$ cat src/rtl/timer_counter_pkg.sv
// Shared definitions for the memory-mapped timer: register offsets, FSM
// state encodings and CTRL bit-field positions.
// Optional feature macro: TC_PRESCALE_EN (adds the CTRL.PSC prescaler).
package timer_counter_pkg;

    // Register offsets, selected by Addr[3:2]
    localparam logic [1:0] TC_CTRL   = 2'd0;
    localparam logic [1:0] TC_PRESET = 2'd1;
    localparam logic [1:0] TC_COUNT  = 2'd2;

    // FSM state encodings
    typedef enum logic [1:0] {
        TC_IDLE = 2'd0,
        TC_LOAD = 2'd1,
        TC_CNT  = 2'd2,
        TC_INT  = 2'd3
    } tc_state_e;

    // CTRL bit-field positions
    localparam int TC_EN_BIT   = 0;
    localparam int TC_MODE_LO  = 1;
    localparam int TC_IM_BIT   = 3;
    localparam int TC_PSC_LO   = 4;

    // Mode value that selects auto-reload; every other mode is one-shot
    localparam logic [1:0] TC_MODE_RELOAD = 2'd1;

endpackage

$ cat src/rtl/timer_prescaler.sv
// Prescaler for the timer: while not cleared, counts CNT cycles and emits a
// tick every psc+1 cycles. Used only when TC_PRESCALE_EN is defined.
module timer_prescaler #(
    parameter int PSC_W = 4
) (
    input  logic             clk,
    input  logic             reset,
    input  logic             clear,
    input  logic [PSC_W-1:0] psc,
    output logic             tick
);

    logic [PSC_W-1:0] cnt;

    // Tick fires on the cycle the counter reaches the programmed divider
    assign tick = (cnt == psc);

    // Divider counter; cleared outside CNT so every count phase starts fresh
    always_ff @(posedge clk) begin
        if (reset || clear)
            cnt <= '0;
        else if (tick)
            cnt <= '0;
        else
            cnt <= cnt + 1'b1;
    end

endmodule

$ cat src/rtl/timer_counter.sv
// Memory-mapped down-counting timer: CTRL / PRESET / COUNT registers, a
// load/count/interrupt FSM and the combinational readback mux.
// Optional feature macro: TC_PRESCALE_EN (CTRL.PSC divides the count rate).
module timer_counter
    import timer_counter_pkg::*;
#(
    parameter logic [31:0] RESET_PRESET = 32'h0,
    parameter int          PSC_W        = 4
) (
    input  logic        clk,
    input  logic        reset,
    input  logic [31:0] Addr,
    input  logic        WE,
    input  logic [31:0] Din,
    output logic [31:0] Dout,
    output logic        IRQ
);

    tc_state_e        state, state_n;
    logic             en;
    logic [1:0]       mode;
    logic             im;
    logic [PSC_W-1:0] psc;
    logic [31:0]      preset;
    logic [31:0]      count;
    logic             irq_flag;
    logic             tick;
    logic [1:0]       sel;
    logic             wr_ctrl, wr_preset;
    logic             step;
    logic             unused_bits;

    assign sel       = Addr[3:2];
    assign wr_ctrl   = WE && (sel == TC_CTRL);
    assign wr_preset = WE && (sel == TC_PRESET);
    // Only part of the address and data words are decoded
    assign unused_bits = ^{Addr, Din};

`ifdef TC_PRESCALE_EN
    timer_prescaler #(.PSC_W(PSC_W)) u_prescaler (
        .clk   (clk),
        .reset (reset),
        .clear (state != TC_CNT),
        .psc   (psc),
        .tick  (tick)
    );
`else
    assign tick = 1'b1;
    assign psc  = '0;
`endif

    // A count step happens in an enabled CNT cycle on a prescaler tick
    assign step = (state == TC_CNT) && en && tick;

    // FSM state register
    always_ff @(posedge clk) begin
        if (reset)
            state <= TC_IDLE;
        else
            state <= state_n;
    end

    // FSM next-state: evaluated from register values before the edge
    always_comb begin
        state_n = state;
        case (state)
            TC_IDLE: if (en) state_n = TC_LOAD;
            TC_LOAD: state_n = TC_CNT;
            TC_CNT: begin
                if (!en)
                    state_n = TC_IDLE;
                else if (tick && count <= 32'd1)
                    state_n = TC_INT;
            end
            TC_INT:  state_n = (mode == TC_MODE_RELOAD) ? TC_LOAD : TC_IDLE;
            default: state_n = TC_IDLE;
        endcase
    end

    // Register file: FSM side effects first, bus writes last so the CPU wins
    always_ff @(posedge clk) begin
        if (reset) begin
            en       <= 1'b0;
            mode     <= 2'd0;
            im       <= 1'b0;
            preset   <= RESET_PRESET;
            count    <= 32'd0;
            irq_flag <= 1'b0;
`ifdef TC_PRESCALE_EN
            psc      <= '0;
`endif
        end else begin
            case (state)
                TC_LOAD: begin
                    count    <= preset;
                    irq_flag <= 1'b0;
                end
                TC_CNT: begin
                    if (step) begin
                        if (count > 32'd1) begin
                            count <= count - 32'd1;
                        end else begin
                            count    <= 32'd0;
                            irq_flag <= 1'b1;
                        end
                    end
                end
                TC_INT: begin
                    if (mode == TC_MODE_RELOAD)
                        irq_flag <= 1'b0;
                    else
                        en <= 1'b0;
                end
                default: ;
            endcase
            if (wr_ctrl) begin
                en       <= Din[TC_EN_BIT];
                mode     <= Din[TC_MODE_LO +: 2];
                im       <= Din[TC_IM_BIT];
                irq_flag <= 1'b0;
`ifdef TC_PRESCALE_EN
                psc      <= Din[TC_PSC_LO +: PSC_W];
`endif
            end
            if (wr_preset) begin
                preset   <= Din;
                irq_flag <= 1'b0;
            end
        end
    end

    // Readback mux; COUNT and reserved offsets are read-only
    always_comb begin
        Dout = 32'd0;
        case (sel)
            TC_CTRL: begin
                Dout[TC_EN_BIT]          = en;
                Dout[TC_MODE_LO +: 2]    = mode;
                Dout[TC_IM_BIT]          = im;
                Dout[TC_PSC_LO +: PSC_W] = psc;
            end
            TC_PRESET: Dout = preset;
            TC_COUNT:  Dout = count;
            default:   Dout = 32'd0;
        endcase
    end

    assign IRQ = im & irq_flag;

endmodule

$ cat config.mk
export PLATFORM = ihp-sg13g2
export DESIGN_NAME = timer_counter
export DESIGN_NICKNAME = d
export VERILOG_FILES = /design/src/rtl/timer_counter_pkg.sv /design/src/rtl/timer_prescaler.sv /design/src/rtl/timer_counter.sv
export SDC_FILE = /design/constraint.sdc
export NUM_CORES = 1
export LEC_CHECK = 0
export BUFFER_PORTS_ARGS = -buffer_cell sg13g2_buf_2
export CORE_ASPECT_RATIO = 1.4
export CORE_MARGIN = 35
export CORE_UTILIZATION = 55
export CTS_CLUSTER_DIAMETER = 80
export DETAILED_ROUTE_END_ITERATION = 6
export PLACE_DENSITY = 0.83
export SLEW_MARGIN = 25
export SYNTH_ARGS = -nofsm -noshare
export SYNTH_HDL_FRONTEND = slang
export SYNTH_SLANG_ARGS = --single-unit
export TNS_END_PERCENT = 10
$ cat constraint.sdc
create_clock -name clk -period 2 [get_ports clk]
set_clock_uncertainty 0.2 [all_clocks]
set_input_delay 0 -clock clk [delete_from_list [all_inputs] [get_ports clk]]
set_output_delay 0 -clock clk [all_outputs]
set_load 0.01 [all_outputs]
==> results of run 1 <==
cells by family (layout without fill, tap and decap cells):
kind of cell,count (synthesis),count (layout),synth area share
DFF,71,71,0.438
AOI/OAI and AO/OA,166,166,0.211
buffers and inverters,91,263,0.0986
muxes,5,5,0.0121
other,1,71,0.000913
and+or+nand+nor,215,215,0.239
path summary, 6_finish.rpt:
path	endpoint	cells after the start
max reg2reg	count[7]	7
min	preset[13]	4
min reg2reg	irq_flag	2
max	count[7]	7
worst reg2reg max path, stage delays in order (launching register included):
cell and delay (ns):
dfrbpq_1 0.23, nor4_1 0.31, nand3_1 0.18, nor4_2 0.20
nand2b_1 0.25, buf_1 0.17, o21ai_1 0.10, nor2b_1 0.08
per-layer routing:
metal | share of wire | vias up
Metal1 | - | 2360
Metal2 | 0.55 | 2189
Metal3 | 0.37 | 294
Metal4 | 0.082 | 3
Metal5 | 0.0010 | -
final cells by class:
| cell class | count | area share |
|---|---|---|
| clock buffers | 17 | 0.0369 |
| clock inverters | 9 | 0.00462 |
| inverters | 36 | 0.0185 |
| multi-input cells | 386 | 0.347 |
| flip-flops and latches | 71 | 0.328 |
| tie cells | 71 | 0.0486 |
| repair buffers | 201 | 0.217 |
registers in the layout, indices dropped and copies added, names as in the netlist:
signal,cells
count,32
en,1
im,1
irq_flag,1
mode,2
preset,32
state,2
power by group through the flow:
stage | logic, W | registers [W] | clock network, W
finish | 0.000273 | 0.00197 | 0.00102
global route | 0.000294 | 0.00197 | 0.00109
CTS | 0.000257 | 0.00197 | 0.00103
detailed placement | 0.000178 | 0.00199 | 0
global placement | 0.000173 | 0.00199 | 0
floorplan | 0.000119 | 0.00198 | 0
Yosys cell counts, types with 4 or more instances:
library cell	count	area, µm²
inv_1	36	196
nor4_2	6	131
or2_1	4	36.3
buf_1	35	254
nor2_1	28	203
a21o_1	7	88.9
a221oi_1	10	145
nor2b_1	20	181
and2_1	5	45.4
nor3_1	12	109
buf_2	6	54.4
and3_1	10	127
nand3_1	12	109
dfrbpq_1	71	3480
nor4_1	5	54.4
nand2b_1	12	109
buf_4	6	87.1
a21oi_1	72	653
a22oi_1	49	532
o21ai_1	27	245
buf_8	5	118
nand2_1	88	639
stage by stage:
| step | total power, W | instances | area [µm²] |
|---|---|---|---|
| detailed placement | 0.00217 | 687 | 8900 |
| floorplan | 0.00210 | 619 | 8460 |
| global placement | 0.00216 | 687 | 8900 |
| CTS | 0.00325 | 789 | 10600 |
| global route | 0.00335 | 791 | 10600 |
| finish | 0.00327 | 791 | 10600 |
==> results.txt, run 1 <==
The flow ran to the end, but the final reports show violations. The checks that failed: fanout limit. The standby leakage power is 274 nW.

For the worst-case register-to-register setup slack, the log shows 0.15 ns. In this design, the largest share of critical-path delay is due to simple AND/OR/NAND/NOR gates. The buffering stage count on the worst path with inverters included is 1. The total number of yosys warnings is 1, and the clock network power share is 0.314. The count of final hold-check violations was 0. The tools report the clock tree root buffer cell as buf_4. After detailed routing, the Metal4 layer carries 1.68 mm of wire. In this run the worst path has a maximum fanout of 7. The final period demand of the worst path is 1.85 ns.

Setup violations remaining at the end of the flow were counted as 0. The average footprint of a synthesized cell is 14.5 µm², and the number of buffers inserted by hold repair at cts is 76. Timing analysis after detailed placement gives a worst setup slack of 0.238 ns.

The all-layer global routing usage was 0.0760. The number of max-fanout violations in the final report was 1; the post-CTS clock slew at the launch and capture registers of the worst setup and hold paths was 0.04 ns. The startpoint identified for the worst hold timing path is Din[13]. The later-pin clock latency in the skew report is 0.34 ns, and the growth of design area from synthesis to finish is 33.5%. The Metal3 routing resource usage after global routing was 0.101. The floorplan step defined a die boundary enclosing 36,400 µm². Cell internal power was estimated by the tool at 0.00271 W.

The critical path goes through nor4_1, nand3_1, nor4_2, nand2b_1, buf_1, o21ai_1, nor2b_1. The clock drives 71 sinks. The logs give 4.19 mV for the maximum ir drop on the vdd rail and 3480 µm² for the sequential standard cell area. After detailed routing, the number of remaining DRC violations is 0.

For the final cell utilization of the core, the log shows 0.770. Summing all multi-input logic gate instances after layout gives 3680 µm². The run gives 36 as the number of rows created at floorplan. The number of nets in the layout is 851, and the Metal2 track utilization from global routing is 0.212. The category of the worst setup path capture point is a flop. The switching power as a share of total power is 0.170.

The tools report the floorplan core area as 13,800 µm². For the fraction of power consumed by sequential logic, the log shows 0.603. Using the TritonRoute via totals, the vias-per-cell ratio works out to 6.13.

The design received a total of 0 well taps at floorplan. The die outline height was 212 µm; the initial antenna violation count was 0. The starting density of the core is 0.577, and the reported net switching power is 0.000556 W. In this run, CTS created clock tree buffers numbering 17.

The min-delay analysis places its worst path in the category primary input to flop. For the deepest level of the CTS H-tree, the log shows 4. Detailed routing inserted a total of 4,846 vias.

For this block, wires on Metal2 add up to 11.3 mm. TritonCTS built the clock tree. The top cell types in the final layout, fill and taps aside, are nand2_1 (88), dlygate4sd3_1 (78), buf_2 (75). The logs give 4,526 for the number of global-route vias before repair and 0 ns for the sum of negative setup slack. Setup repair after global routing left no endpoint under its margin. STA puts the critical path data arrival time at 1.87 ns. Highest-utilization routing layer at the global route stage: Metal2. The critical path in this run is classified as flop to flop. The setup slack of the critical path after layout was 0.151 ns; the fraction of final layout cells with drive strength greater than 1 was 0.135. After detailed routing, the average wire length per cell comes to 26.1 µm. The number of synthesized register bits was 71; the power density relative to cell area was 308 nW/µm². The logs give 0 for the max-capacitance violation count and 0.541 GHz for the highest attainable clock frequency. Fill cell instance count of the final layout: 601. The floorplan step set the die width to 172 µm. The worst hold margin is 0.0282 ns, and the share of synthesized area occupied by flip-flops and latches is 0.438. Synthesized cell area: 7950 µm².

Relative contribution of combinational cells to total power: 0.084. The highest cell delay on the worst timing path came out at 0.31 ns. The routed design has 20.6 mm of wire. For this design, the slowest cell found on the critical path is nor4_1. The clock passes through at most 2 buffers. The portion of the clock cycle consumed by the worst path in the final layout came out at 0.924.

For the quantity of gates resized following cts, the log shows 0. In this run the count of I/O pins placed on the die edge is 100. The tools report the estimated wirelength of the detail-placed design as 14.3 mm.

The tools report the data required time of the worst path as 2.02 ns. Wire length of the first global-routing pass: 31.3 mm. Routability congestion estimate from global placement: 0.503. STA classifies the critical path startpoint as a flop. In the synthesized netlist the dominant register cell turns out to be dfrbpq_1. After the first detailed-routing iteration, the DRC count stood at 289.

The Metal4 track demand over resource was 0.00338. After global routing the overflow that remains totals 0. The synthesized instance count was 549; the length of routed Metal3 wiring was 7.66 mm.

Leaving out fill and tap cells, the most frequent cell in the layout is nand2_1. The number of max-slew violations in the final report was 0; the tightest slew margin relative to the limit was 0.832. Tracing the worst setup path back leads to its startpoint at count[27]. Buffers added to address setup during post-CTS repair amount to 0.

In this run, distinct cell masters in the synthesized netlist total 36. In this run the critical register-to-register path is launched from count[27]. Buffers placed on the I/O ports in this run total 69. The logs give 0 for the antenna diode count and 4 for the detailed-routing iteration count for the pre-antenna-repair pass.

Entering global routing, the biggest net connects 17 pins. The number of antenna-violating nets in the routed design is 0. The actual transition at the worst max-transition pin came out at 0.422 ns.
No activity file was read; power rests on OpenSTA's default activity.
==> run 2: changes to the inputs <==
--- a/config.mk
+++ b/config.mk
@@ -11,9 +11,10 @@
 export CORE_UTILIZATION = 55
 export CTS_CLUSTER_DIAMETER = 80
 export DETAILED_ROUTE_END_ITERATION = 6
-export PLACE_DENSITY = 0.83
+export PLACE_DENSITY = 0.81
 export SLEW_MARGIN = 25
 export SYNTH_ARGS = -nofsm -noshare
 export SYNTH_HDL_FRONTEND = slang
+export SYNTH_HIERARCHICAL = 1
 export SYNTH_SLANG_ARGS = --single-unit
 export TNS_END_PERCENT = 10
==> run 2 against run 1 <==
  * The flow still finishes with violations (fanout limit)
  * Synthesized cell count unchanged
  * Clock power hardly changed
  * Largest cell class unchanged
  * Design area up 3.3%
  * Sequential power hardly changed
  * First-iteration DRC count increased by 44%
  * Area after synthesis unchanged
  * Power up 0.65%
  * Sequential share of layout area decreased by 1.1 points
  * Critical endpoint is now preset[31]
  * Fmax down 4.2%
==> results.txt, run 2 <==
The growth of design area from synthesis to finish came out at 37.9%. The final period demand of the worst path was 1.93 ns; the setup slack of the critical path after layout was 0.0694 ns. The logs give 8.10 mm for the length of routed Metal3 wiring and 549 for the synthesized instance count. After detailed routing, the average wire length per cell comes to 26.3 µm.

Summed over all cells, the static leakage comes to 265 nW. The netlist uses 36 different library cells. In this run the power density over the cells is 300 nW/µm².

Summing all placed instances gives a cell area of 8900 µm². STA puts the critical path data required time at 2.02 ns. Setup violations remaining at the end of the flow were counted as 0. The tools report the tightest slew margin relative to the limit as 0.856. The routed design has 21.4 mm of wire. The number of antenna diodes in the final layout is 0. The flow inserted 0 tap cells.

The number of synthesized register bits is 71, and the sum of negative setup slack is 0 ns. The critical path goes through dlygate4sd3_1, buf_2, nor2b_2, and2_2, buf_2, nand2_1, dlygate4sd3_1, a21oi_1, dlygate4sd3_1. In this run the remaining antenna-violating nets after routing total 0. Prior to clock tree synthesis, the placed netlist has a worst setup slack of 0.244 ns. The buffering stage count on the worst path with inverters included is 5. In this run the count of I/O pins placed on the die edge is 100.

Setup repair after global routing left no endpoint under its margin. Actual transition at the worst max-transition pin: 0.362 ns. The initial antenna violation count is 0. Setup slack on the worst reg-to-reg path comes out at 0.10 ns. The tools report the worst min-delay path startpoint as Din[18]. The worst hold path was traced through 4 stages. The tools report the largest net degree at the start of global routing as 17.

Category of the worst setup path capture point: a flop. The arrival time reported for the critical path endpoint came out at 1.95 ns. Max-cap violations in this run came to 0. The logs give 0.438 for the share of synthesized area occupied by flip-flops and latches and 0.599 for the fraction of power consumed by sequential logic.

The horizontal die dimension is 172 µm, and the number of max-fanout violations in the final report is 1. The tools report the initial DRC count as 417. The flow ran to the end, but the final reports show violations. Family with the most delay on the worst path: buffers and inverters. In this run the worst path has a maximum fanout of 8. The portion of the clock cycle consumed by the worst path in the final layout is 0.965, and the number of clock sinks is 71. Among all cell types in the netlist, the one instantiated most often is nand2_1. The checks that failed: fanout limit. Most frequent cell on the critical path: dlygate4sd3_1. Relative contribution of combinational cells to total power: 0.088.

TritonCTS built the clock tree. The terminus of the critical flop-to-flop path is count[15]. From bottom edge to top edge, the die measures 212 µm. Excluding fillers, the count of instances in the completed layout stands at 813.

The switching power as a share of total power was 0.171. The routability congestion estimate from global placement was 0.514. The floorplan step defined a die boundary enclosing 36,400 µm². With fillers left out, the area of the finished cells amounts to 11,000 µm².

Counting buffers and inverters, the worst setup path is 9 cells deep. The startpoint identified for the worst register-to-register timing path is count[9]. The commonest cells after synthesis are nand2_1 (88), a21oi_1 (72), dfrbpq_1 (71). The largest total area in the synthesized netlist belongs to dfrbpq_1.

Summing every instance area after synthesis gives 7950 µm². After detailed routing, the wire length on Metal2 is 11.4 mm. The count of unresolved DRC violations after routing was 0. Leaving out fill and tap cells, the most frequent cells in the layout are dlygate4sd3_1 (99), nand2_1 (88), buf_2 (73).

The number of global-route vias before repair was 4,683. The H-tree was split into 4 levels. Across the VDD grid, the largest voltage drop is 10.5 mV. The largest registers in the layout are count (32), preset (32). Averaged over all synthesized cells, the footprint is 14.5 µm². The floorplan core area was 13,800 µm². The number of nets in the layout was 873; the all-layer global routing usage was 0.0793. The worst setup path is launched from a primary input. Internal power summed over all cells: 0.00272 W. In this run the worst hold path is classified as primary input to flop.

The clock network power share was 0.313. During placement, the flow inserted port buffers numbering 69. In this run the core area contains 36 standard-cell rows. Measured in cells, the most critical reg-to-reg path has a length of 8. The largest single stage delay on the critical path is 0.39 ns.

The detailed-routing iteration count for the pre-antenna-repair pass was 4. The length of routed Metal4 wiring is 1.88 mm. The HPWL after detailed placement is 14.0 mm. Among all flip-flop cells after synthesis, the most frequent one is dfrbpq_1. The starting density of the core came out at 0.577. The critical path's slowest cell was dlygate4sd3_1.

Counting the buffers created by CTS gives 17. For hold timing, the worst endpoint is preset[18]. The area fraction of the dominant cell type after synthesis was 0.438. By area the synthesized netlist is led by dfrbpq_1 (44%), a21oi_1 (8.2%), nand2_1 (8.0%), a22oi_1 (6.7%), buf_1 (3.2%). Including well taps, the total number of placed cells is 688. The tree is rooted in a buf_4.

The type of the worst setup path is primary input to flop. For the total number of yosys warnings, the log shows 3. The fraction of final layout cells with drive strength greater than 1 was 0.132. For this run, the top clock speed supported by timing is 0.518 GHz. The total via count after detailed routing was 5,019.

The library cell used most frequently in the layout, excluding fill and tap cells, is dlygate4sd3_1. The post-CTS clock slew at the launch and capture registers of the worst setup and hold paths is 0.03 ns. The worst hold margin is 0.0406 ns, and the mean number of vias per cell is 6.17. The wire length of the first global-routing pass is 32.5 mm, and the reported net switching power is 0.000563 W. The logs give 0.34 ns for the later-pin clock latency in the skew report and 2 for the buffer depth of the longest clock path.

Number of max-slew violations in the final report: 0. Summed over all layers, the global routing overflow is 0. The tools report the count of final hold-check violations as 0.

After clock tree synthesis, the setup repair step added 0 buffers.
-- run 2: cell counts after synthesis --
Identical to the previous run, type by type.
-- run 2: how the worst max path moves through the flow --
| stage | from | to | slack (ns) |
|---|---|---|---|
| after detailed placement | count[8] | count[25] | 0.24 |
| after floorplan | count[3] | count[25] | 0.34 |
| after global routing | count[9] | count[15] | 0.01 |
| final | Addr[2] | preset[31] | 0.07 |
| after global placement | count[11] | count[25] | 0.29 |
| after CTS | Addr[2] | preset[14] | 0.03 |
-- run 2: metrics by stage --
step / utilization / power (W)
floorplan: - / 0.00210
global placement: 0.646 / 0.00216
detailed placement: 0.646 / 0.00216
CTS: 0.794 / 0.00327
global route: 0.796 / 0.00338
finish: 0.796 / 0.00329
-- run 2: what timing repair did --
| item | 4_1_cts | 5_1_grt |
|---|---|---|
| hold endpoints to repair | 63 | 1 |
| hold buffers | 98 | 1 |
| setup endpoints to repair | 0 | 8 |
| resized for setup | 0 | 3 |
-- run 2: cell families (layout without fill, tap and decap cells) --
logic type / Yosys count / count (layout) / share of synthesized area
and+or+nand+nor: 215 / 215 / 0.239
AOI/OAI and AO/OA: 166 / 166 / 0.211
buffers and inverters: 91 / 285 / 0.0986
DFF: 71 / 71 / 0.438
muxes: 5 / 5 / 0.0121
other: 1 / 71 / 0.000913
-- run 2: final cells by class --
type                    instances  area, µm²
repair buffers                223       2650
clock inverters                 9       49.0
tie cells                      71        515
flip-flops and latches         71       3480
clock buffers                  17        392
fillers                       564       2820
inverters                      36        196
multi-input cells             386       3690
-- run 2: metal layers --
layer   GRT usage  vias up  share of wire
Metal5          0        -         0.0017
Metal4    0.00326       10          0.088
Metal3      0.107      300           0.38
Metal2      0.219     2304           0.53
Metal1          -     2405              -
-- run 2: power by group through the flow --
stage                     clock, W  sequential [W]  combinational (W)
after CTS                  0.00103         0.00197           0.000271
final                      0.00103         0.00197           0.000290
after detailed placement         0         0.00199           0.000177
after floorplan                  0         0.00198           0.000119
after global placement           0         0.00199           0.000173
after global routing       0.00110         0.00197           0.000312
-- run 2: worst register-to-register path, delay by kind of cell (launching register included) --
family / cells / stage delay, ns
flip-flops: 1 / 0.24
buffers and inverters: 2 / 0.28
AO/OA/AOI/OAI: 2 / 0.28
AND/OR/NAND/NOR: 4 / 0.78
==> run 3: changes to the inputs <==
--- a/config.mk
+++ b/config.mk
@@ -9,6 +9,7 @@
 export CORE_ASPECT_RATIO = 1.4
 export CORE_MARGIN = 35
 export CORE_UTILIZATION = 55
+export CTS_BUF_LIST = sg13g2_buf_16
 export CTS_CLUSTER_DIAMETER = 80
 export DETAILED_ROUTE_END_ITERATION = 6
 export PLACE_DENSITY = 0.81
==> run 3 against run 2 <==
  * Worst hold slack better by 0.029 ns
  * Die area stayed put
  * Clock-buffer cell count stayed put
  * Flip-flop and latch count stayed put
  * Largest cell class unchanged
  * The run still ends with fanout limit unresolved
  * Via count is 9.4% lower
  * Final cell count is 5.7% lower
  * Sequential power hardly changed
  * Non-clock buffer count is 46 lower
  * Power is 20% higher
  * Critical endpoint is now preset[0]
  * Design area is 3.4% lower
  * Utilization is 2.7 points lower
==> results.txt, run 3 (same netlist as run 2, synthesis figures left out) <==
In the detailed route, the total length drawn on Metal4 is 1.28 mm. In this run the most critical hold path is launched from Addr[3]. Highest-utilization routing layer at the global route stage: Metal2. The run finished, with violations left. The number of clock sinks was 71. The critical path's slowest cell is dlygate4sd3_1. Subtracting the final worst setup slack from the clock period gives 1.83 ns. The family with the most delay on the worst path is buffers and inverters. 100 I/O pins were placed.

In this run the tool buffered the top-level ports with 69 buffer cells. The kind of start point of the critical path is a primary input. After clock tree synthesis, the clock-pin slew on the worst setup and hold paths is 0.02 ns. The Metal2 track utilization from global routing came out at 0.195. Setup repair after global routing left no endpoint under its margin. Mean number of vias per cell: 5.93. In this run the worst hold path is classified as primary input to flop. 0 antenna diodes ended up in the layout. The final cell utilization of the core is 0.768.

The terminus of the critical flop-to-flop path is count[25]. The first global-routing pass estimated 29.7 mm of wire. In this run, the number of DRC markers left after iteration 0 of detailed routing was 217.

In this run the horizontal extent of the chip is 172 µm. The critical path is of the primary input to flop type. Clock tree synthesis selected as its root buffer the cell buf_16. Power spread over the standard cell area amounts to 372 nW/µm².

The fill cell instance count of the final layout is 605. The area growth from synthesis to layout is 33.2%. The portion of the clock cycle consumed by the worst path in the final layout is 0.915. Buffer count from post-CTS setup fixing: 0. STA puts the critical path data required time at 1.89 ns. For the maximum ir drop on the vdd rail, the log shows 9.50 mV.

The highest cell delay on the worst timing path came out at 0.39 ns. The number of cells on the critical path was 8; the detailed-routing iteration count for the pre-antenna-repair pass was 5. The tightest slew margin relative to the limit came out at 0.861. Summed over all layers, the global routing overflow is 0. The number of max-slew violations in the final report is 0. For the number of antenna-violating nets in the routed design, the log shows 0. The routed design has 19.1 mm of wire. The largest registers in the layout are count (32), preset (32). The peak fanout along the critical path was 8. The number of stages on the worst hold path is 5, and the highest attainable clock frequency is 0.546 GHz.

For the number of global-route vias before repair, the log shows 4,441. For this design the static power due to leakage is 277 nW. The final reports fail on fanout limit. The fraction of final layout cells with drive strength greater than 1 is 0.138.

Leaving out fill and tap cells, the most frequent cell in the layout is nand2_1. Traced cell by cell, the critical path runs through dlygate4sd3_1, buf_2, nor2b_2, and2_2, nand2_1, dlygate4sd3_1, a21oi_1, dlygate4sd3_1. The buffering stage count on the worst path with inverters included was 4.

The number of clock buffers added by TritonCTS is 17. The all-layer global routing usage was 0.0720; the later-pin clock latency in the skew report was 0.22 ns. Routability-driven placement finished with a final weighted congestion of 0.514. Dividing the detail-routed wire length by the instance count gives 24.9 µm.

The actual transition at the worst max-transition pin is 0.350 ns. Leaving out fill and tap cells, the most frequent cells in the layout are nand2_1 (88), a21oi_1 (72), buf_2 (72). The logs give 13,800 µm² for the floorplan core area and 827 for the number of nets in the layout. The worst-case register-to-register setup slack is 0.18 ns, and the max-capacitance violation count is 0. The length of routed Metal3 wiring was 7.47 mm; the arrival time reported for the critical path endpoint was 1.72 ns. The logs give 2 for the buffer depth of the longest clock path and 0.577 for the starting density of the core. The logs give 14.0 mm for the estimated wirelength of the detail-placed design and 4,549 for the total via count after detailed routing. Setup violations remaining at the end of the flow were counted as 0. Among the stages of the critical path, the cell type that occurs most often is dlygate4sd3_1.

The Metal4 track demand over resource was 0.00109; the area of the die was 36,400 µm². The number of max-fanout violations in the final report came out at 1. Row generation in the floorplan step produced 36 rows. The path with the worst hold slack has its endpoint at im. After detailed routing, the number of remaining DRC violations is 0. The largest net degree at the start of global routing came out at 17.

The Metal3 routing resource usage after global routing is 0.101, and the die outline height is 212 µm. The tools report the beginning of the worst register-to-register path as count[8]. The initial antenna violation count was 0; the count of final hold-check violations was 0. The post-route Metal2 wirelength was 10.3 mm.

The logs give 4 for the deepest level of the CTS H-tree and 0 ns for the sum of negative setup slack. TritonCTS built the clock tree. The number of tap cells added at floorplan is 0.

The worst setup path is captured at a flop. The depth of the worst register-to-register path works out to 7.
run 3: where the power goes:
| part | switching [W] | internal, W | total, W |
|---|---|---|---|
| combinational | 0.000123 | 0.000117 | 0.000240 |
| clock | 0.000491 | 0.00124 | 0.00173 |
| sequential | 0.0000153 | 0.00196 | 0.00197 |
run 3: worst register-to-register path, stage delays in order (launching register included):
cell and delay (ns):
dfrbpq_1 0.23, nor4_1 0.25, nand3_1 0.21, buf_1 0.19, nor4_2 0.19, mux2_2 0.23
a221oi_1 0.15, nor2_1 0.05
run 3: worst max path at each step:
stage / from / to / slack [ns]
3_5_place_dp: count[8] / count[25] / 0.24
4_1_cts: Addr[2] / preset[1] / 0.06
2_1_floorplan: count[3] / count[25] / 0.34
6_report: Addr[2] / preset[0] / 0.17
3_3_place_gp: count[11] / count[25] / 0.29
5_1_grt: count[28] / count[23] / 0.04
run 3: metal layers:
metal   part of all wire  vias to the layer above
Metal2              0.54                     2017
Metal3              0.39                      210
Metal1                 -                     2319
Metal5            0.0010                        -
Metal4             0.067                        3
run 3: stage by stage:
stage | instances | power [W] | instance area [µm²] | setup WS, ns | hold slack (ns)
floorplan | 619 | 0.00210 | 8460 | 0.337 | -0.0962
global placement | 688 | 0.00216 | 8900 | 0.290 | -0.0296
detailed placement | 688 | 0.00216 | 8900 | 0.244 | -0.0232
CTS | 767 | 0.00395 | 10600 | 0.0646 | 0.0187
global route | 767 | 0.00405 | 10600 | 0.0377 | 0.0776
finish | 767 | 0.00394 | 10600 | 0.169 | 0.0699
run 3: what timing repair did:
item / CTS / global route
hold endpoints to repair: 41 / 0
gates resized for setup: 0 / 2
hold buffers: 53 / 0
setup endpoints to repair: 0 / 6
run 3: area by class of cell:
cell class,count,area [µm²],share of cell area
Clock inverter,9,49.0,0.00463
Multi-Input combinational cell,386,3690,0.348
Timing Repair Buffer,177,1900,0.179
Tie cell,71,515,0.0487
Sequential cell,71,3480,0.328
Clock buffer,17,771,0.0728
Inverter,36,196,0.0185
